--- src/rtl/mas_alu_pkg.sv ---
// Shared types, flag indices and saturation limits for the MAS ALU add/sub pipeline.
package mas_alu_pkg;

  typedef enum logic [1:0] {
    OpAdd = 2'd0,
    OpSub = 2'd1,
    OpAdc = 2'd2,
    OpSbb = 2'd3
  } mas_addsub_op_e;

  localparam int unsigned FLAG_N = 3;
  localparam int unsigned FLAG_Z = 2;
  localparam int unsigned FLAG_C = 1;
  localparam int unsigned FLAG_V = 0;

  // Upper bound on datapath width that the limit helpers can describe.
  localparam int unsigned SatMaxW = 256;

  // Largest positive two's-complement value of the given width (0x7F..F).
  function automatic logic [SatMaxW-1:0] sat_pos(input int unsigned width);
    return (SatMaxW'(1) << (width - 1)) - SatMaxW'(1);
  endfunction

  // Most negative two's-complement value of the given width (0x80..0 once truncated).
  function automatic logic [SatMaxW-1:0] sat_neg(input int unsigned width);
    return {SatMaxW{1'b1}} << (width - 1);
  endfunction

endpackage

--- src/rtl/mas_alu_addsub_slice.sv ---
// SW-bit ripple adder slice; also reports the carry into its top bit for overflow detection.
module mas_alu_addsub_slice #(
  parameter int unsigned SW = 8
) (
  input  logic [SW-1:0] a_i,
  input  logic [SW-1:0] b_i,
  input  logic          c_i,
  output logic [SW-1:0] sum_o,
  output logic          c_o,
  output logic          c_msb_o
);

  always_comb begin
    {c_o, sum_o} = {1'b0, a_i} + {1'b0, b_i} + {{SW{1'b0}}, c_i};
    c_msb_o      = sum_o[SW-1] ^ a_i[SW-1] ^ b_i[SW-1];
  end

endmodule

--- src/rtl/mas_alu_addsub_pipe.sv ---
// Pipelined add/sub unit: one carry slice per stage, valid/ready with whole-pipe stall.
// Optional clamp-on-overflow enabled by defining MAS_ALU_SAT_EN (adds in_sat port).
module mas_alu_addsub_pipe
  import mas_alu_pkg::*;
#(
  parameter int unsigned WIDTH  = 32,
  parameter int unsigned STAGES = 4,
  parameter int unsigned TAG_W  = 4
) (
  input  logic             clk,
  input  logic             rst,
  input  logic             in_valid,
  output logic             in_ready,
  input  logic [1:0]       in_op,
  input  logic [WIDTH-1:0] in_a,
  input  logic [WIDTH-1:0] in_b,
  input  logic             in_cin,
`ifdef MAS_ALU_SAT_EN
  input  logic             in_sat,
`endif
  input  logic [TAG_W-1:0] in_tag,
  output logic             out_valid,
  input  logic             out_ready,
  output logic [WIDTH-1:0] out_res,
  output logic [3:0]       out_flags,
  output logic [TAG_W-1:0] out_tag
);

  localparam int unsigned SW = WIDTH / STAGES;
  localparam int unsigned L  = STAGES - 1;
  localparam int unsigned NP = (STAGES > 1) ? STAGES - 1 : 1;

  localparam logic [SatMaxW-1:0] PosLimW = sat_pos(WIDTH);
  localparam logic [SatMaxW-1:0] NegLimW = sat_neg(WIDTH);
  localparam logic [WIDTH-1:0]   PosLim  = PosLimW[WIDTH-1:0];
  localparam logic [WIDTH-1:0]   NegLim  = NegLimW[WIDTH-1:0];

  // Per-stage registers; index L is the output register.
  logic             valid_q [STAGES];
  logic [WIDTH-1:0] res_q   [STAGES];
  logic [TAG_W-1:0] tag_q   [STAGES];
  logic             sat_q   [STAGES];
  logic [3:0]       flags_q;
  // Skewed operands and inter-slice carry, only between stages.
  logic [WIDTH-1:0] a_q     [NP];
  logic [WIDTH-1:0] b_q     [NP];
  logic             carry_q [NP];

  // Combinational inputs seen by each stage, and what each stage produces.
  logic [WIDTH-1:0] s_a     [STAGES];
  logic [WIDTH-1:0] s_b     [STAGES];
  logic [WIDTH-1:0] s_res   [STAGES];
  logic             s_cin   [STAGES];
  logic [TAG_W-1:0] s_tag   [STAGES];
  logic             s_valid [STAGES];
  logic             s_sat   [STAGES];
  logic [SW-1:0]    sum     [STAGES];
  logic             cout    [STAGES];
  logic             cmsb    [STAGES];
  logic [WIDTH-1:0] res_d   [STAGES];

  logic             adv;
  logic             sat_in;
  mas_addsub_op_e   op;
  logic [WIDTH-1:0] b_eff;
  logic             c0;
  logic             v_fin;
  logic [WIDTH-1:0] res_fin;
  logic [3:0]       flags_d;

  assign adv       = ~valid_q[L] | out_ready;
  assign in_ready  = adv;
  assign out_valid = valid_q[L];
  assign out_res   = res_q[L];
  assign out_tag   = tag_q[L];
  assign out_flags = flags_q;

`ifdef MAS_ALU_SAT_EN
  assign sat_in = in_sat;
`else
  assign sat_in = 1'b0;
`endif

  // Subtraction is A + ~B + c0, so SBB's carry-in doubles as "no borrow".
  always_comb begin
    op    = mas_addsub_op_e'(in_op);
    b_eff = in_b;
    c0    = 1'b0;
    unique case (op)
      OpAdd: c0 = 1'b0;
      OpSub: begin
        b_eff = ~in_b;
        c0    = 1'b1;
      end
      OpAdc: c0 = in_cin;
      OpSbb: begin
        b_eff = ~in_b;
        c0    = in_cin;
      end
      default: c0 = 1'b0;
    endcase
  end

  for (genvar k = 0; k < STAGES; k++) begin : g_stage
    if (k == 0) begin : g_first
      assign s_a[k]     = in_a;
      assign s_b[k]     = b_eff;
      assign s_res[k]   = '0;
      assign s_cin[k]   = c0;
      assign s_tag[k]   = in_tag;
      assign s_valid[k] = in_valid;
      assign s_sat[k]   = sat_in;
    end else begin : g_rest
      assign s_a[k]     = a_q[k-1];
      assign s_b[k]     = b_q[k-1];
      assign s_res[k]   = res_q[k-1];
      assign s_cin[k]   = carry_q[k-1];
      assign s_tag[k]   = tag_q[k-1];
      assign s_valid[k] = valid_q[k-1];
      assign s_sat[k]   = sat_q[k-1];
    end

    mas_alu_addsub_slice #(
      .SW(SW)
    ) u_slice (
      .a_i    (s_a[k][k*SW +: SW]),
      .b_i    (s_b[k][k*SW +: SW]),
      .c_i    (s_cin[k]),
      .sum_o  (sum[k]),
      .c_o    (cout[k]),
      .c_msb_o(cmsb[k])
    );

    // Slices above k are still zero in the carried-forward result.
    assign res_d[k] = s_res[k] | (WIDTH'(sum[k]) << (k * SW));
  end

  // Last stage: overflow, optional clamp and flags. C and V stay unsaturated.
  always_comb begin
    v_fin   = cmsb[L] ^ cout[L];
    res_fin = res_d[L];
    if (s_sat[L] && v_fin) begin
      // Wrapped MSB set on overflow means the true result was positive.
      res_fin = res_d[L][WIDTH-1] ? PosLim : NegLim;
    end
    flags_d         = '0;
    flags_d[FLAG_N] = res_fin[WIDTH-1];
    flags_d[FLAG_Z] = (res_fin == '0);
    flags_d[FLAG_C] = cout[L];
    flags_d[FLAG_V] = v_fin;
  end

  always_ff @(posedge clk) begin
    if (rst) begin
      for (int unsigned k = 0; k < STAGES; k++) begin
        valid_q[k] <= 1'b0;
        res_q[k]   <= '0;
        tag_q[k]   <= '0;
        sat_q[k]   <= 1'b0;
      end
      for (int unsigned k = 0; k < NP; k++) begin
        a_q[k]     <= '0;
        b_q[k]     <= '0;
        carry_q[k] <= 1'b0;
      end
      flags_q <= '0;
    end else if (adv) begin
      for (int unsigned k = 0; k < L; k++) begin
        valid_q[k] <= s_valid[k];
        res_q[k]   <= res_d[k];
        tag_q[k]   <= s_tag[k];
        sat_q[k]   <= s_sat[k];
        a_q[k]     <= s_a[k];
        b_q[k]     <= s_b[k];
        carry_q[k] <= cout[k];
      end
      valid_q[L] <= s_valid[L];
      res_q[L]   <= res_fin;
      tag_q[L]   <= s_tag[L];
      sat_q[L]   <= s_sat[L];
      flags_q    <= flags_d;
    end
  end

endmodule

--- config.mk ---
export PLATFORM = ihp-sg13g2
export DESIGN_NAME = mas_alu_addsub_pipe
export DESIGN_NICKNAME = d
export VERILOG_FILES = /design/src/rtl/mas_alu_pkg.sv /design/src/rtl/mas_alu_addsub_slice.sv /design/src/rtl/mas_alu_addsub_pipe.sv
export SDC_FILE = /design/constraint.sdc
export NUM_CORES = 1
export LEC_CHECK = 0
export BUFFER_PORTS_ARGS = -buffer_cell sg13g2_buf_4
export CORE_MARGIN = 20
export CORE_UTILIZATION = 55
export CTS_CLUSTER_SIZE = 4
export DETAILED_ROUTE_END_ITERATION = 16
export PLACE_DENSITY = 0.77
export RECOVER_POWER = 50
export SYNTH_ARGS = -nofsm -noshare
export SYNTH_HDL_FRONTEND = slang
export SYNTH_SLANG_ARGS = --single-unit
--- constraint.sdc ---
create_clock -name clk -period 1.9 [get_ports clk]
set_input_delay 0.095 -clock clk [delete_from_list [all_inputs] [get_ports clk]]
set_output_delay 0.095 -clock clk [all_outputs]
set_load 0.1 [all_outputs]
--- ihp-sg13g2_excerpts/config.mk ---
# Excerpt of ihp-sg13g2/config.mk
# The design's config.mk overrides what is set with ?=.
export DONT_USE_CELLS += \
sg13g2_lgcp_1 \
sg13g2_sighold \
sg13g2_slgcp_1 \
sg13g2_dfrbp_2
export IO_PLACER_V ?= Metal2
export IO_PLACER_H ?= Metal3
export CORE_MARGIN ?= 17.5
export PLACE_DENSITY ?= 0.65
export MIN_ROUTING_LAYER    ?= Metal2
export MAX_ROUTING_LAYER    ?= Metal5
--- ihp-sg13g2_excerpts/tech.lef ---
# Excerpt of ihp-sg13g2/lef/sg13g2_tech.lef
LAYER Metal1
  TYPE ROUTING ;
  DIRECTION HORIZONTAL ;
  PITCH 0.42 ;
  WIDTH 0.16 ;
END Metal1
LAYER Metal2
  TYPE ROUTING ;
  DIRECTION VERTICAL ;
  PITCH 0.48 ;
  WIDTH 0.20 ;
END Metal2
LAYER Metal3
  TYPE ROUTING ;
  DIRECTION HORIZONTAL ;
  PITCH 0.42 ;
  WIDTH 0.20 ;
END Metal3
LAYER Metal4
  TYPE ROUTING ;
  DIRECTION VERTICAL ;
  PITCH 0.48 ;
  WIDTH 0.20 ;
END Metal4
LAYER Metal5
  TYPE ROUTING ;
  DIRECTION HORIZONTAL ;
  PITCH 0.42 ;
  WIDTH 0.20 ;
END Metal5
# Excerpt of ihp-sg13g2/lef/sg13g2_stdcell.lef
SITE CoreSite
  CLASS CORE ;
  SIZE 0.48 BY 3.78 ;
END CoreSite
--- ihp-sg13g2_excerpts/setRC.tcl ---
# Excerpt of ihp-sg13g2/setRC.tcl
# Resistance in kohm and capacitance in pF, per um of wire. Final timing uses extracted values instead.
set_layer_rc -layer Metal2 -resistance 2.53519E-03 -capacitance 1.69121E-04
set_layer_rc -layer Metal3 -resistance 1.54329E-03 -capacitance 1.82832E-04
set_layer_rc -layer Metal4 -resistance 6.31424E-04 -capacitance 1.66454E-04
set_layer_rc -layer Metal5 -resistance 6.84051E-04 -capacitance 8.57431E-05
set_wire_rc -signal -resistance 2.07259E-03 -capacitance 1.73072E-04
set_wire_rc -clock -resistance 2.48603E-03 -capacitance 1.44812E-04
--- ihp-sg13g2_excerpts/cells.lib ---
/* An excerpt, not the whole library; the values are those that the flow read. It holds, for a
   selection of cell families, the type with the most instances after synthesis of the first run. It
   also covers part of the worst setup path after layout of the first run. Delay tables are given
   for some arcs of that path, cut to the rows and columns near its slews and loads. Where several
   tables fit an arc's edges, the slowest sets its delay; tables that set no delay on this path are
   left out. Further tables are examples, with their first few index points only. Everything else is
   left out. */
/* ihp-sg13g2/lib/sg13g2_stdcell_typ_1p20V_25C.lib */
library (sg13g2_stdcell_typ_1p20V_25C) {
  delay_model : table_lookup;
  capacitive_load_unit (1,pf);
  leakage_power_unit : "1pW";
  time_unit : "1ns";
  voltage_unit : "1V";
  nom_temperature : 25;
  nom_voltage : 1.2;
  operating_conditions (sg13g2_stdcell_typ_1p20V_25C) {
    process : 1;
    temperature : 25;
    voltage : 1.2;
  }
  lu_table_template (TIMING_DELAY_7x7ds1) {
    variable_1 : input_net_transition;
    variable_2 : total_output_net_capacitance;
  }
  power_lut_template (passive_POWER_7x1ds1) {
    variable_1 : input_transition_time;
  }
  cell (sg13g2_a21oi_1) {
    area : 9.072;
    cell_leakage_power : 114.477;
    pin (Y) {
      direction : "output";
      function : "!((A1*A2)+B1)";
      max_capacitance : 0.3;
    }
    pin (A1) {
      direction : "input";
      capacitance : 0.00301392;
      rise_capacitance : 0.00298592;
      fall_capacitance : 0.00304192;
    }
    pin (A2) {
      direction : "input";
      capacitance : 0.00304949;
      rise_capacitance : 0.00309582;
      fall_capacitance : 0.00300316;
    }
    pin (B1) {
      direction : "input";
      capacitance : 0.00287829;
      rise_capacitance : 0.0029488;
      fall_capacitance : 0.00280779;
    }
  }
  cell (sg13g2_a21oi_2) {
    area : 14.5152;
    pin (Y) {
      direction : "output";
      function : "!((A1*A2)+B1)";
      max_capacitance : 0.6;
      timing () {
        related_pin : "A1";
        timing_sense : negative_unate;
        timing_type : combinational;
        cell_fall (TIMING_DELAY_7x7ds1) {
          index_1 ("0.174, 0.3294, 0.6408");
          index_2 ("0.001, 0.0468");
          values ( \
            "0.0806653, 0.212489", \
            "0.103948, 0.270867", \
            "0.136403, 0.357858" \
          );
        }
      }
    }
    pin (A1) {
      direction : "input";
      capacitance : 0.00581304;
      rise_capacitance : 0.00575811;
      fall_capacitance : 0.00586796;
    }
    pin (A2) {
      direction : "input";
      capacitance : 0.00608028;
      rise_capacitance : 0.00617136;
      fall_capacitance : 0.0059892;
    }
    pin (B1) {
      direction : "input";
      capacitance : 0.00564011;
      rise_capacitance : 0.00578165;
      fall_capacitance : 0.00549856;
    }
  }
  cell (sg13g2_dfrbpq_1) {
    area : 48.9888;
    cell_leakage_power : 510.516;
    pin (Q) {
      direction : "output";
      function : "IQ";
      max_capacitance : 0.3;
    }
    pin (CLK) {
      direction : "input";
      capacitance : 0.00276968;
      rise_capacitance : 0.00296935;
      fall_capacitance : 0.00253673;
      internal_power () {
        rise_power (passive_POWER_7x1ds1) {
          index_1 ("0.0186, 0.0966");
          values ( \
            "0.0110468, 0.0106605" \
          );
        }
      }
    }
    pin (D) {
      direction : "input";
      capacitance : 0.00141962;
      rise_capacitance : 0.00140953;
      fall_capacitance : 0.00142972;
    }
    pin (RESET_B) {
      direction : "input";
      capacitance : 0.00508666;
      rise_capacitance : 0.00509659;
      fall_capacitance : 0.00507838;
    }
    ff (IQ,IQN) {
      clear : "RESET_B'";
      clocked_on : "CLK";
      next_state : "D";
    }
  }
  cell (sg13g2_mux2_1) {
    area : 18.144;
    pin (X) {
      direction : "output";
      function : "(!S*A0)+(S*A1)";
      max_capacitance : 0.3;
      timing () {
        related_pin : "S";
        timing_sense : negative_unate;
        timing_type : combinational;
        when : "(A0 * !A1)";
        cell_fall (TIMING_DELAY_7x7ds1) {
          index_1 ("0.0186, 0.0966, 0.174");
          index_2 ("0.001, 0.0234");
          values ( \
            "0.138607, 0.204684", \
            "0.171992, 0.237997", \
            "0.193266, 0.259153" \
          );
        }
      }
    }
    pin (A0) {
      direction : "input";
      capacitance : 0.00278055;
      rise_capacitance : 0.00282301;
      fall_capacitance : 0.00273808;
    }
    pin (A1) {
      direction : "input";
      capacitance : 0.00288461;
      rise_capacitance : 0.0029269;
      fall_capacitance : 0.00284232;
    }
    pin (S) {
      direction : "input";
      capacitance : 0.00505031;
      rise_capacitance : 0.00509659;
      fall_capacitance : 0.00500403;
    }
  }
  cell (sg13g2_nand2_1) {
    area : 7.2576;
    cell_leakage_power : 81.2456;
    pin (Y) {
      direction : "output";
      function : "!(A*B)";
      max_capacitance : 0.3;
    }
    pin (A) {
      direction : "input";
      capacitance : 0.00288593;
      rise_capacitance : 0.00292764;
      fall_capacitance : 0.00284422;
    }
    pin (B) {
      direction : "input";
      capacitance : 0.00297812;
      rise_capacitance : 0.00309603;
      fall_capacitance : 0.0028602;
    }
  }
  cell (sg13g2_nor2_1) {
    area : 7.2576;
    pin (Y) {
      direction : "output";
      function : "!(A+B)";
      max_capacitance : 0.3;
      timing () {
        related_pin : "A";
        timing_sense : negative_unate;
        timing_type : combinational;
        cell_rise (TIMING_DELAY_7x7ds1) {
          index_1 ("0.0186, 0.0966");
          index_2 ("0.001, 0.0234, 0.039");
          values ( \
            "0.0419479, 0.172917, 0.262696", \
            "0.0656106, 0.20404, 0.294121" \
          );
        }
      }
    }
    pin (A) {
      direction : "input";
      capacitance : 0.00304068;
      rise_capacitance : 0.00301218;
      fall_capacitance : 0.00306918;
    }
    pin (B) {
      direction : "input";
      capacitance : 0.00291906;
      rise_capacitance : 0.00299277;
      fall_capacitance : 0.00284534;
    }
  }
  cell (sg13g2_o21ai_1) {
    area : 9.072;
    pin (Y) {
      direction : "output";
      function : "!((A1+A2)*B1)";
      max_capacitance : 0.3;
      timing () {
        related_pin : "A1";
        timing_sense : negative_unate;
        timing_type : combinational;
        cell_rise (TIMING_DELAY_7x7ds1) {
          index_1 ("0.0186, 0.0966");
          index_2 ("0.001, 0.0234, 0.039");
          values ( \
            "0.0668415, 0.223627, 0.330984", \
            "0.0953483, 0.256032, 0.363672" \
          );
        }
      }
    }
    pin (A1) {
      direction : "input";
      capacitance : 0.00337155;
      rise_capacitance : 0.00346418;
      fall_capacitance : 0.00327892;
    }
    pin (A2) {
      direction : "input";
      capacitance : 0.0033406;
      rise_capacitance : 0.00352754;
      fall_capacitance : 0.00315366;
    }
    pin (B1) {
      direction : "input";
      capacitance : 0.00320963;
      rise_capacitance : 0.00329962;
      fall_capacitance : 0.00311964;
    }
  }
}
## Word level (Yosys, flattened, before mapping)

Memories as Yosys holds them, arrays and structs flattened.
Cells that the tools add are included.

- Memories kept: 7
- Register bits: 4
- Bits in writable memories: 347

- Bitwise gates (word level): 34
- $add $sub $neg: 8
- Reductions and logical operators: 5
- Equal/unequal tests: 3
- Muxes and demuxes: 34

Memories:

| memory | depth | width | rd ports | clocked after Yosys merged registers in | wr ports | line | text |
|---|---|---|---|---|---|---|---|
| res_q | 4 | 32 | 4 | 0 | 4 | mas_alu_addsub_pipe.sv:40 | `logic [WIDTH-1:0] res_q [STAGES];` |
| a_q | 3 | 32 | 3 | 0 | 3 | mas_alu_addsub_pipe.sv:45 | `logic [WIDTH-1:0] a_q [NP];` |
| b_q | 3 | 32 | 3 | 0 | 3 | mas_alu_addsub_pipe.sv:46 | `logic [WIDTH-1:0] b_q [NP];` |
| tag_q | 4 | 4 | 4 | 0 | 4 | mas_alu_addsub_pipe.sv:41 | `logic [TAG_W-1:0] tag_q [STAGES];` |
| sat_q | 4 | 1 | 3 | 0 | 4 | mas_alu_addsub_pipe.sv:42 | `logic sat_q [STAGES];` |
| valid_q | 4 | 1 | 4 | 0 | 4 | mas_alu_addsub_pipe.sv:39 | `logic valid_q [STAGES];` |
| 1 more memories | -- | -- | -- | -- | -- | -- |  |

Operators with widths:

| kind | count |
|---|---|
| 32-bit 2-to-1 mux | 13 |
| 8-bit by 8-bit adder with 9-bit output | 4 |
| 9-bit by 1-bit adder with 9-bit output | 4 |
| 32-bit logical NOT | 1 |
| 32-bit NOT | 1 |
| 32-bit by 16-bit OR with 32-bit output | 1 |
| 32-bit by 24-bit OR with 32-bit output | 1 |
| 32-bit OR | 1 |
| 1-bit OR | 26 |
| 1-bit 2-to-1 mux | 16 |
| 4-bit 2-to-1 mux | 4 |
| 2-bit equality test (second input constant) | 2 |
| 2-bit OR reduction | 2 |
| 1-bit one-hot mux with 3 select lines | 1 |
| 1-bit bitwise XOR | 3 |
| 2-bit by 1-bit equality test with 1-bit output (second input constant) | 1 |
| 2-bit logical NOT | 1 |
| 1-bit logical AND | 1 |
| 1-bit NOT | 1 |

## Logic depth before layout (Yosys ltp)

Gate-level depths: netlist of the first run.
An unclocked memory read counts as a cell.

- Word-level depth: 9
- Depth in mapped cells: 11

## Hierarchy

Synthesis of the first run repeated with hierarchy kept, for this count alone.

- Cells, all modules: 1214
- Area, all modules: 20576.8 um2

By module, submodules not included:

| module | instances | area each (um2) | seq. area each (um2) | cells an instance |
|---|---|---|---|---|
| mas_alu_addsub_pipe | 1 | 17606.9 | 9944.7 | 930 |
| mas_alu_addsub_slice at g_stage[0].u_slice ... | 3 | 780.1 | 0.0 | 75 |
| mas_alu_addsub_slice at g_stage[3].u_slice | 1 | 629.6 | 0.0 | 59 |

## Worst setup path before layout of the first run

OpenSTA, ideal clock, no wires.

- Path kind: register to register
- Start point: memory valid_q[3][0] (netlist: valid_q[0][3])
- End point: memory res_q[3][26] (netlist: res_q[0][122])
- Cell stages (with the launch flop): 8
- Path buffers: 3
- Path slack: 0.352 ns
- Setup time: 0.132 ns
- Clock period less this slack: 1.548 ns
- Required time: 1.768 ns
- Data arrival time: 1.416 ns
- Cell sequence: dfrbpq_1 nor2b_1 buf_1 inv_1 buf_2 buf_1 nor2_1 nor3_1

RTL lines:

| element | line |
|---|---|
| start, declared | mas_alu_addsub_pipe.sv:39 |
| end, declared | mas_alu_addsub_pipe.sv:40 |

## Use of the excerpt's cells after synthesis of the first run

Instances and area:

| library cell | count | area of all instances (um2) |
|---|---|---|
| nand2_1 | 329 | 2387.8 |
| dfrbpq_1 | 203 | 9944.7 |
| a21oi_1 | 183 | 1660.2 |
| nor2_1 | 105 | 762.0 |
| o21ai_1 | 42 | 381.0 |
| mux2_1 | 2 | 36.3 |
| a21oi_2 | 2 | 29.0 |
| types not in the excerpt (27) | 350 | 3688.4 |
| all cells | 1216 | 18889.5 |

## Cell delays on the worst setup path of the routed design of the first run

Loads are pin plus wire capacitance. Wire resistance can move a delay away from a plain table lookup.

- Path kind: register to register
- Launch clock arrival: 0.3225 ns

Arc by arc:

| library cell | arc | edges | input wire delay (ns) | slew at the input (ns) | fanout | output load (pF) | arc delay (ns) |
|---|---|---|---|---|---|---|---|
| dfrbpq_1 | CLK->Q | rise->fall | 0.0000 | 0.0219 | 5 | 0.0290 | 0.2229 |
| o21ai_1 | A1->Y | fall->rise | 0.0003 | 0.0945 | 2 | 0.0140 | 0.1876 |
| nand2_2 | B->Y | rise->fall | 0.0002 | 0.1709 | 3 | 0.0166 | 0.1143 |
| a221oi_1 | B2->Y | fall->rise | 0.0002 | 0.0748 | 2 | 0.0090 | 0.1998 |
| nor2_1 | A->Y | rise->fall | 0.0000 | 0.1819 | 3 | 0.0177 | 0.1372 |
| a221oi_1 | B2->Y | fall->rise | 0.0002 | 0.0985 | 2 | 0.0133 | 0.2475 |
| a21oi_2 | A1->Y | rise->fall | 0.0001 | 0.2347 | 3 | 0.0157 | 0.1363 |
| o21ai_1 | A1->Y | fall->rise | 0.0002 | 0.0952 | 1 | 0.0060 | 0.1304 |
| mux2_1 | S->X | rise->fall | 0.0000 | 0.0969 | 1 | 0.0060 | 0.1867 |
| nor2_1 | A->Y | fall->rise | 0.0001 | 0.0425 | 1 | 0.0019 | 0.0548 |

- Data arrival time: 1.9413 ns
- Required time: 2.1016 ns
- Path slack: 0.1603 ns

==> results.py, run 1 <==
metrics = {
    "job": {
        "max_cap_viol_count": 0,
    },
    "layout": {
        "area_delta_synth_final_pct": 33.46,
        "antennaDiodeCount": 0,
        "layout-drive-gt1-share": 0.08916,
        "final_nets": 1731,
        "fillers": 1498,
    },
    "timing": {
        "timing.fmax_ghz": 0.5748,
        "rsz0062_at_grt": "no",
        "post-route-period-util": 0.9156,
        "maxSlewViolCount": 0,
        "drv_fanout": 0,
        "fin_crit_ns": 1.740,
        "slew_headroom": 0.8212,
        "worst_pin_slew_ns": 0.4484,
        "final-setup-viol-count": 0,
        "worst_slack_ns": 0.1603,
        "finalClockSkew_ns": 0.006970,
        "hold_viol_final": 0,
        "tns_ns": 0,
    },
    "global_route": {
        "grt_pass1_wl_um": 57500,
        "grt_max_degree": 9,
        "antenna_found_initial": 0,
        "grt_usage": 0.09251,
        "grt_pass1_vias": 9511,
        "overflow": 0,
    },
    "floorplanning": {
        "design.core.area_um2": 33530,
        "die_area_um2": 50770,
        "die_x_um": 225.3,
        "initial_core_util": 0.5634,
        "row_count": 48,
        "ios": 117,
        "tapCellCount": 0,
        "die_height_um": 225.3,
    },
    "placement": {
        "gp_congestion": 0.5282,
        "hpwl_um": 26120,
        "place_ws_ns": 0.2458,
        "portBuffers": 116,
    },
    "yosys": {
        "ys_ff_latch": 203,
        "synth_top_area_share": 0.5265,
        "syn-mean-instance-area_um2": 15.53,
        "syn-cell-area_um2": 18890,
        "yosysSeqAreaShare": 0.5265,
        "synth.largest_area_cell": "dfrbpq_1",
        "yosys_warnings": 1,
        "syn_inst": 1216,
        "yosys-top-cells-area": "dfrbpq_1, nand2_1, a21oi_1",
        "synth_cell_types": 34,
    },
    "clocking": {
        "cts_max_path_buffers": 3,
        "clock-sinks": 203,
        "root_buffer": "buf_8",
        "clkLatencyLatePin_ns": 0.32,
        "htreeDepth": 3,
        "numCtsBuffers": 60,
        "tritoncts": "built",
        "clk_pin_slew_ns": 0.02,
    },
    "power_and_ir_drop": {
        "vdd_drop_max_v": 0.01196,
        "p_leak_nw": 699.6,
        "power_density_nw_per_um2": 528.3,
    },
    "drt": {
        "drt_iter0_drc": 408,
        "drc_errors": 0,
        "vias_per_cell": 5.351,
        "ant_nets": 0,
        "num_vias": 8883,
        "wl_per_cell_um": 21.16,
        "wirelength_um": 35130,
        "dr.pass1.iters": 5,
    },
    "critical_path": {
        "cp_data_arrival_time_ns": 1.94,
        "crit_slowest_cell": "a221oi_1",
        "crit_required_ns": 2.10,
        "r2r-start": "b_q[0][8]$_SDFFCE_PN0P_",
        "cp_max_fo": 5,
        "crit_type": "reg2reg",
        "r2r_setup_slack_ns": 0.16,
        "r2r_end": "res_q[0][47]$_SDFFCE_PN0P_",
        "path_buf_inv": 0,
        "ff2ff_path_depth": 9,
        "cp_top_family": "compound AO/OA/AOI/OAI gates",
        "start_kind": "flip-flop",
        "cpPeakStageDelay_ns": 0.25,
        "path_cells": "o21ai_1 -> nand2_2 -> a221oi_1 -> nor2_1 -> a221oi_1 -> a21oi_2 -> o21ai_1 -> mux2_1 -> nor2_1",
        "critical_path_depth": 9,
        "setup.worst_path.end_class": "flip-flop",
    },
    "run_status": {
        "outcome": "finished, final reports clean",
    },
    "hold_path": {
        "hold_start": "in_b[14]",
        "whs_endpoint": "b_q[0][14]$_SDFFCE_PN0P_",
        "hold_depth": 4,
        "worstHoldPathType": "in2reg",
    },
}
-- flip-flops by register name, summed over array words and instances, names as in the netlist --
register / count
res_q: 80
a_q: 48
b_q: 48
tag_q: 16
out_flags: 4
valid_q: 4
carry_q: 3
-- layer usage --
layer | vias up | routed length, um | part of all wire | track usage
Metal1 | 4867 | - | - | -
Metal2 | 3895 | 18890 | 0.54 | 0.2306
Metal3 | 121 | 15680 | 0.45 | 0.1481
Metal4 | 0 | 554 | 0.016 | 0.0002582
Metal5 | - | 0 | 0 | 0
-- what timing repair did --
action                                  CTS  global route
endpoints found under the hold margin    36             0
hold buffers                             36             0
endpoints found under the setup margin    0             0
setup buffers                             0             0
resized for setup                         0             0
-- cell usage after synthesis --
cell type,count
xor2_1,42
nor4_2,1
a221oi_1,10
inv_2,1
nand4_1,3
nand2b_1,10
a22oi_1,7
buf_4,5
nand2_1,329
a21oi_2,2
and2_1,9
inv_1,16
nand2_2,1
and3_1,1
nor2_1,105
a21oi_1,183
nand3b_1,2
nor3_1,51
nor2b_1,8
mux2_1,2
nand3_1,13
or2_1,8
a21o_1,10
and4_1,1
xnor2_1,51
buf_8,1
dfrbpq_1,203
o21ai_1,42
buf_2,9
buf_1,77
or3_1,1
nor4_1,10
a21o_2,1
tiehi,1
-- cell families (layout without fill, tap and decap cells) --
logic type             after synthesis  after routing  synth area share
flip-flops                         203            203            0.5265
other                                1            203         0.0003842
AO/OA/AOI/OAI                      255            255            0.1288
buffers and inverters              109            351           0.04399
multiplexers                         2              2          0.001921
XOR/XNOR                            93             93           0.07146
AND/OR/NAND/NOR                    553            553            0.2270
-- power breakdown --
| group | internal, mW | switching [mW] |
|---|---|---|
| clock network | 4.58 | 1.65 |
| logic | 0.357 | 0.512 |
| registers | 6.10 | 0.114 |
-- placed cells by master, fill, tap and decap left out, types with 2 or more instances in the layout --
master,count
a22oi_1,7
nor2_1,105
buf_16,56
xnor2_1,51
xor2_1,42
a21o_1,10
nand4_1,3
o21ai_1,42
nor4_1,10
nor2b_1,8
or2_1,8
a221oi_1,10
mux2_1,2
buf_8,10
nand2_1,329
and2_1,9
nand3_1,13
nand2b_1,10
inv_1,17
dfrbpq_1,203
a21oi_2,2
a21oi_1,183
buf_1,155
dlygate4sd3_1,36
tiehi,203
nor3_1,51
nand3b_1,2
buf_4,75
-- stage by stage --
step                cells  total power, mW  utilization  instance area [um^2]  hold slack [ns]
floorplan            1418            6.801            -                 20360           0.2054
global placement     1558            7.055       0.6614                 22180           0.2721
detailed placement   1558            7.081       0.6614                 22180           0.2727
CTS                  1660            13.38       0.7612                 25520         0.001584
finish               1660            13.32       0.7519                 25210          0.02022
global route         1660            13.66       0.7519                 25210        0.0004907
-- worst max path at each step --
stage | from | end | slack [ns]
floorplan | valid_q[0][3]$_DFFE_PP_ | res_q[0][122]$_SDFFCE_PN0P_ | 0.35
global placement | b_q[0][8]$_SDFFCE_PN0P_ | res_q[0][47]$_SDFFCE_PN0P_ | 0.28
global route | b_q[0][8]$_SDFFCE_PN0P_ | res_q[0][47]$_SDFFCE_PN0P_ | 0.003
finish | b_q[0][8]$_SDFFCE_PN0P_ | res_q[0][47]$_SDFFCE_PN0P_ | 0.16
detailed placement | b_q[0][8]$_SDFFCE_PN0P_ | res_q[0][47]$_SDFFCE_PN0P_ | 0.25
CTS | b_q[0][8]$_SDFFCE_PN0P_ | res_q[0][47]$_SDFFCE_PN0P_ | 0.18
-- worst register-to-register path, delay by kind of cell (launching register included) --
family	cells	stage delay (ns)
AOI/OAI and AO/OA	5	0.91
DFF	1	0.22
muxes	1	0.19
and+or+nand+nor	3	0.30
-- cell type report --
cell class	count	area, um^2	share of cell area
sequential	203	9945	0.3945
multi-input combinational	903	8107	0.3216
timing repair buffer	268	2834	0.1124
clock buffer	65	2752	0.1092
tie	203	1473	0.05844
inverter	17	94.35	0.003742
clock inverter	1	5.443	0.0002159
(Power assumes the default switching activity.)
==> run 2: changes to the inputs <==
Settings changed: CORE_UTILIZATION 55 to 50, GPL_TIMING_DRIVEN set to 0, PLACE_DENSITY 0.77 to 0.71.
==> results.py, run 2 (same netlist as run 1, synthesis figures left out) <==
metrics = {
    "run_status": {
        "outcome": "finished, final reports clean",
    },
    "power_and_ir_drop": {
        "power_density_nw_per_um2": 525.0,
        "power_mw": 13.40,
        "vdd_drop_max_v": 0.03684,
        "p_leak_nw": 868.4,
    },
    "clocking": {
        "htreeDepth": 3,
        "tritoncts": "built",
        "numCtsBuffers": 60,
        "clock-sinks": 203,
        "cts_max_path_buffers": 3,
        "clk_pin_slew_ns": 0.02,
        "clkLatencyLatePin_ns": 0.33,
        "root_buffer": "buf_8",
    },
    "timing": {
        "hold_viol_final": 0,
        "maxSlewViolCount": 0,
        "drv_fanout": 0,
        "worst_pin_slew_ns": 0.4543,
        "final-setup-viol-count": 0,
        "fin_crit_ns": 1.770,
        "finalClockSkew_ns": 0.01217,
        "worst_slack_ns": 0.1297,
        "post-route-period-util": 0.9317,
        "hold-worst-slack_ns": 0.01309,
        "rsz0062_at_grt": "no",
        "timing.fmax_ghz": 0.5649,
        "slew_headroom": 0.8188,
        "tns_ns": 0,
    },
    "global_route": {
        "grt_usage": 0.1032,
        "overflow": 0,
        "antenna_found_initial": 0,
        "grt_max_degree": 9,
        "grt_pass1_wl_um": 65400,
        "grt_pass1_vias": 9704,
    },
    "layout": {
        "final_common_cell": "nand2_1",
        "antennaDiodeCount": 0,
        "largest_register": "res_q",
        "layout-drive-gt1-share": 0.08280,
        "fin_util": 0.6966,
        "largest_reg_flops": 80,
        "area_delta_synth_final_pct": 35.16,
        "layout_common_cells": "nand2_1, dfrbpq_1, tiehi, buf_1, a21oi_1",
        "final_nets": 1774,
        "reg_top3": "res_q x80, a_q x48, b_q x48",
    },
    "drt": {
        "dr.pass1.iters": 4,
        "wirelength_um": 42640,
        "drt_iter0_drc": 517,
        "vias_per_cell": 5.482,
        "wl_per_cell_um": 25.04,
        "drc_errors": 0,
        "ant_nets": 0,
        "num_vias": 9335,
    },
    "floorplanning": {
        "die_height_um": 234.4,
        "die_x_um": 234.4,
        "initial_core_util": 0.5154,
        "row_count": 50,
        "design.core.area_um2": 36650,
        "tapCellCount": 0,
        "ios": 117,
        "die_area_um2": 54930,
    },
    "critical_path": {
        "setup.worst_path.end_class": "flip-flop",
        "path_cells": "o21ai_1 -> nand2_2 -> a221oi_1 -> o21ai_1 -> a221oi_1 -> a21oi_2 -> o21ai_1 -> mux2_1 -> nor2_1",
        "crit_required_ns": 2.11,
        "cp_data_arrival_time_ns": 1.98,
        "cp_top_family": "compound AO/OA/AOI/OAI gates",
        "cp_max_fo": 5,
        "crit_top_cell": "o21ai_1",
        "path_buf_inv": 0,
        "start_kind": "flip-flop",
        "crit_type": "reg2reg",
        "cpPeakStageDelay_ns": 0.25,
        "crit_slowest_cell": "a221oi_1",
    },
    "placement": {
        "hpwl_um": 33350,
        "place_ws_ns": 0.003677,
        "gp_congestion": 0.5161,
        "portBuffers": 102,
    },
    "hold_path": {
        "worstHoldPathType": "in2reg",
    },
    "job": {
        "max_cap_viol_count": 0,
    },
}
-- run 2: cell type report --
type / count / area [um^2]
Multi-Input combinational cell: 903 / 8107
Buffer: 92 / 720.3
Clock inverter: 1 / 5.443
Fill cell: 1757 / 11120
Sequential cell: 203 / 9945
Clock buffer: 65 / 2752
Tie cell: 203 / 1473
Inverter: 17 / 94.35
Timing Repair Buffer: 219 / 2433
-- run 2: what timing repair did --
action | in CTS | in global routing
hold buffers | 44 | 0
hold endpoints to repair | 44 | 0
setup buffers | 0 | 0
resized for setup | 0 | 1
endpoints found under the setup margin | 0 | 1
-- run 2: metrics by stage --
step	instances	cell area [um^2]
after floorplan	1418	20360
after global placement	1520	21840
after detailed placement	1593	22370
after CTS	1703	25840
after global routing	1703	25530
final	1703	25530
-- run 2: worst register-to-register path: cells and delay by family, from the launching register on --
family             cells  stage delay [ns]
muxes                  1             0.19
and+or+nand+nor        2             0.17
DFF                    1             0.21
AOI/OAI and AO/OA      6             1.08
-- run 2: worst paths after layout --
kind | end | from | cells after the start | slack, ns
worst max-delay path | res_q[0][47]$_SDFFCE_PN0P_ | b_q[0][8]$_SDFFCE_PN0P_ | 9 | 0.13
worst min-delay path | b_q[0][12]$_SDFFCE_PN0P_ | in_b[12] | 4 | 0.01
worst max register to register | res_q[0][47]$_SDFFCE_PN0P_ | b_q[0][8]$_SDFFCE_PN0P_ | 9 | 0.13
worst min register to register | res_q[0][105]$_SDFFCE_PN0P_ | res_q[0][105]$_SDFFCE_PN0P_ | 2 | 0.28
-- run 2: per-layer routing --
layer   part of all wire  routed length, um  vias up  track usage
Metal1                 -                  -     4944            -
Metal2              0.54              22870     4238       0.2612
Metal3              0.44              18590      153       0.1608
Metal4             0.028               1179        0     0.001837
Metal5                 0                  0        -            0
-- run 2: power by group --
part / switching (mW) / total [mW] / internal, mW
registers: 0.108 / 6.21 / 6.10
logic: 0.555 / 0.923 / 0.368
clock network: 1.69 / 6.27 / 4.58
total: 2.35 / 13.4 / 11.0
==> run 3: changes to the inputs <==
Settings changed: CORE_MARGIN 20 to 30.
==> results.py, run 3 (same netlist as run 1, synthesis figures left out) <==
metrics = {
    "run_status": {
        "outcome": "finished, final reports clean",
    },
    "layout": {
        "fillers": 1825,
        "final_cell_area_um2": 25520,
        "layout_common_cells": "nand2_1, dfrbpq_1, tiehi, buf_1, a21oi_1",
        "final_cells": 1702,
        "layout-drive-gt1-share": 0.08402,
        "reg_top3": "res_q x80, a_q x48, b_q x48",
        "largest_register": "res_q",
        "final_common_cell": "nand2_1",
        "largest_reg_flops": 80,
        "final_nets": 1773,
        "area_delta_synth_final_pct": 35.08,
        "antennaDiodeCount": 0,
    },
    "critical_path": {
        "cp_max_fo": 5,
        "r2r-start": "b_q[0][8]$_SDFFCE_PN0P_",
        "r2r_end": "res_q[0][47]$_SDFFCE_PN0P_",
        "r2r_setup_slack_ns": 0.12,
        "setup.worst_path.end_class": "flip-flop",
        "cpPeakStageDelay_ns": 0.26,
        "ff2ff_path_depth": 9,
        "cp_data_arrival_time_ns": 1.98,
        "crit_slowest_cell": "a221oi_1",
        "start_kind": "flip-flop",
        "crit_required_ns": 2.10,
        "path_cells": "o21ai_1 -> nand2_2 -> a221oi_1 -> nor2_1 -> a221oi_1 -> a21oi_2 -> o21ai_1 -> mux2_1 -> nor2_1",
        "crit_type": "reg2reg",
    },
    "placement": {
        "gp_congestion": 0.5232,
        "hpwl_um": 35010,
        "place_area_um2": 22370,
        "dp.cells": 1593,
        "portBuffers": 102,
    },
    "global_route": {
        "grt_max_degree": 9,
        "overflow": 0,
        "grt_pass1_wl_um": 67650,
        "grt_pass1_vias": 9627,
        "grt_usage": 0.08994,
        "antenna_found_initial": 0,
    },
    "timing": {
        "fin_crit_ns": 1.783,
        "hold_viol_final": 0,
        "final-setup-viol-count": 0,
        "slew_headroom": 0.8151,
        "drv_fanout": 0,
        "maxSlewViolCount": 0,
        "rsz0062_at_grt": "no",
        "timing.fmax_ghz": 0.5609,
        "worst_pin_slew_ns": 0.4635,
        "finalClockSkew_ns": 0.008481,
        "tns_ns": 0,
        "post-route-period-util": 0.9383,
    },
    "floorplanning": {
        "row_count": 51,
        "design.core.area_um2": 37380,
        "ios": 117,
        "die_x_um": 254.4,
        "tapCellCount": 0,
        "initial_core_util": 0.5053,
        "die_height_um": 254.4,
        "die_area_um2": 64700,
    },
    "clocking": {
        "tritoncts": "built",
        "cts_max_path_buffers": 3,
        "clock-sinks": 203,
        "numCtsBuffers": 60,
        "postCtsSetupBuffers": 0,
        "clkLatencyLatePin_ns": 0.32,
        "clk_pin_slew_ns": 0.02,
        "root_buffer": "buf_8",
        "htreeDepth": 3,
    },
    "power_and_ir_drop": {
        "power_mw": 13.40,
        "vdd_drop_max_v": 0.009354,
        "power_density_nw_per_um2": 525.3,
        "p_leak_nw": 913.8,
    },
    "job": {
        "max_cap_viol_count": 0,
    },
    "drt": {
        "ant_nets": 0,
        "drc_errors": 0,
        "dr.pass1.iters": 4,
        "wl_per_cell_um": 25.90,
        "drt_iter0_drc": 523,
        "num_vias": 9397,
        "vias_per_cell": 5.521,
        "wirelength_um": 44080,
    },
    "hold_path": {
        "worstHoldPathType": "in2reg",
        "hold_depth": 4,
        "whs_endpoint": "b_q[0][21]$_SDFFCE_PN0P_",
        "hold_start": "in_b[21]",
    },
}
-- run 3: worst max-delay path: cells and delay by family (launching register included) --
kind / cells / cell delay, ns
AND/OR/NAND/NOR: 3 / 0.32
flip-flops: 1 / 0.21
AO/OA/AOI/OAI: 5 / 0.92
multiplexers: 1 / 0.20
-- run 3: metal layers --
| metal | up-vias | global-route usage | routed length [um] |
|---|---|---|---|
| Metal2 | 4261 | 0.2359 | 24210 |
| Metal3 | 200 | 0.1340 | 18360 |
| Metal5 | - | 0 | 0 |
| Metal4 | 0 | 0.0005968 | 1498 |
| Metal1 | 4936 | - | - |
-- run 3: per-stage QoR --
stage | setup slack, ns | hold WS [ns] | util
2_1_floorplan | 0.3522 | 0.2054 | -
3_3_place_gp | 0.2209 | 0.2708 | 0.5841
6_report | 0.1172 | 0.01833 | 0.6825
3_5_place_dp | 0.01561 | 0.2755 | 0.5983
4_1_cts | 0.09850 | 0.0002102 | 0.6904
5_1_grt | 0.02030 | 0.007174 | 0.6825
-- run 3: worst max-delay path by stage --
stage | startpoint | endpoint | slack, ns | cells after the start
CTS | valid_q[0][3]$_DFFE_PP_ | in_ready | 0.1 | 7
finish | b_q[0][8]$_SDFFCE_PN0P_ | res_q[0][47]$_SDFFCE_PN0P_ | 0.12 | 9
detailed placement | in_op[0] | b_q[0][19]$_SDFFCE_PN0P_ | 0.02 | 11
global placement | b_q[0][8]$_SDFFCE_PN0P_ | res_q[0][47]$_SDFFCE_PN0P_ | 0.22 | 9
floorplan | valid_q[0][3]$_DFFE_PP_ | res_q[0][122]$_SDFFCE_PN0P_ | 0.35 | 7
global route | valid_q[0][3]$_DFFE_PP_ | res_q[0][40]$_SDFFCE_PN0P_ | 0.02 | 9
-- run 3: final cells by class --
| type | count | area, um^2 | area share |
|---|---|---|---|
| plain buffers | 92 | 720.3 | 0.02823 |
| clock buffers | 65 | 2752 | 0.1079 |
| clock inverters | 1 | 5.443 | 0.0002133 |
| inverters | 17 | 94.35 | 0.003698 |
| multi-input cells | 903 | 8107 | 0.3177 |
| flip-flops and latches | 203 | 9945 | 0.3897 |
| tie cells | 203 | 1473 | 0.05774 |
| repair buffers | 218 | 2419 | 0.09479 |
-- run 3: power breakdown --
part           internal [mW]  switching, mW  total (mW)
Combinational          0.367          0.560       0.927
Clock                   4.58           1.68        6.27
Sequential              6.10          0.110        6.21
Total                   11.0           2.35        13.4
-- run 3: timing repair --
action                                 4_1_cts  5_1_grt
resized for setup                            0        3
setup endpoints to repair                    0        7
endpoints found under the hold margin       42        1
hold buffers                                42        1
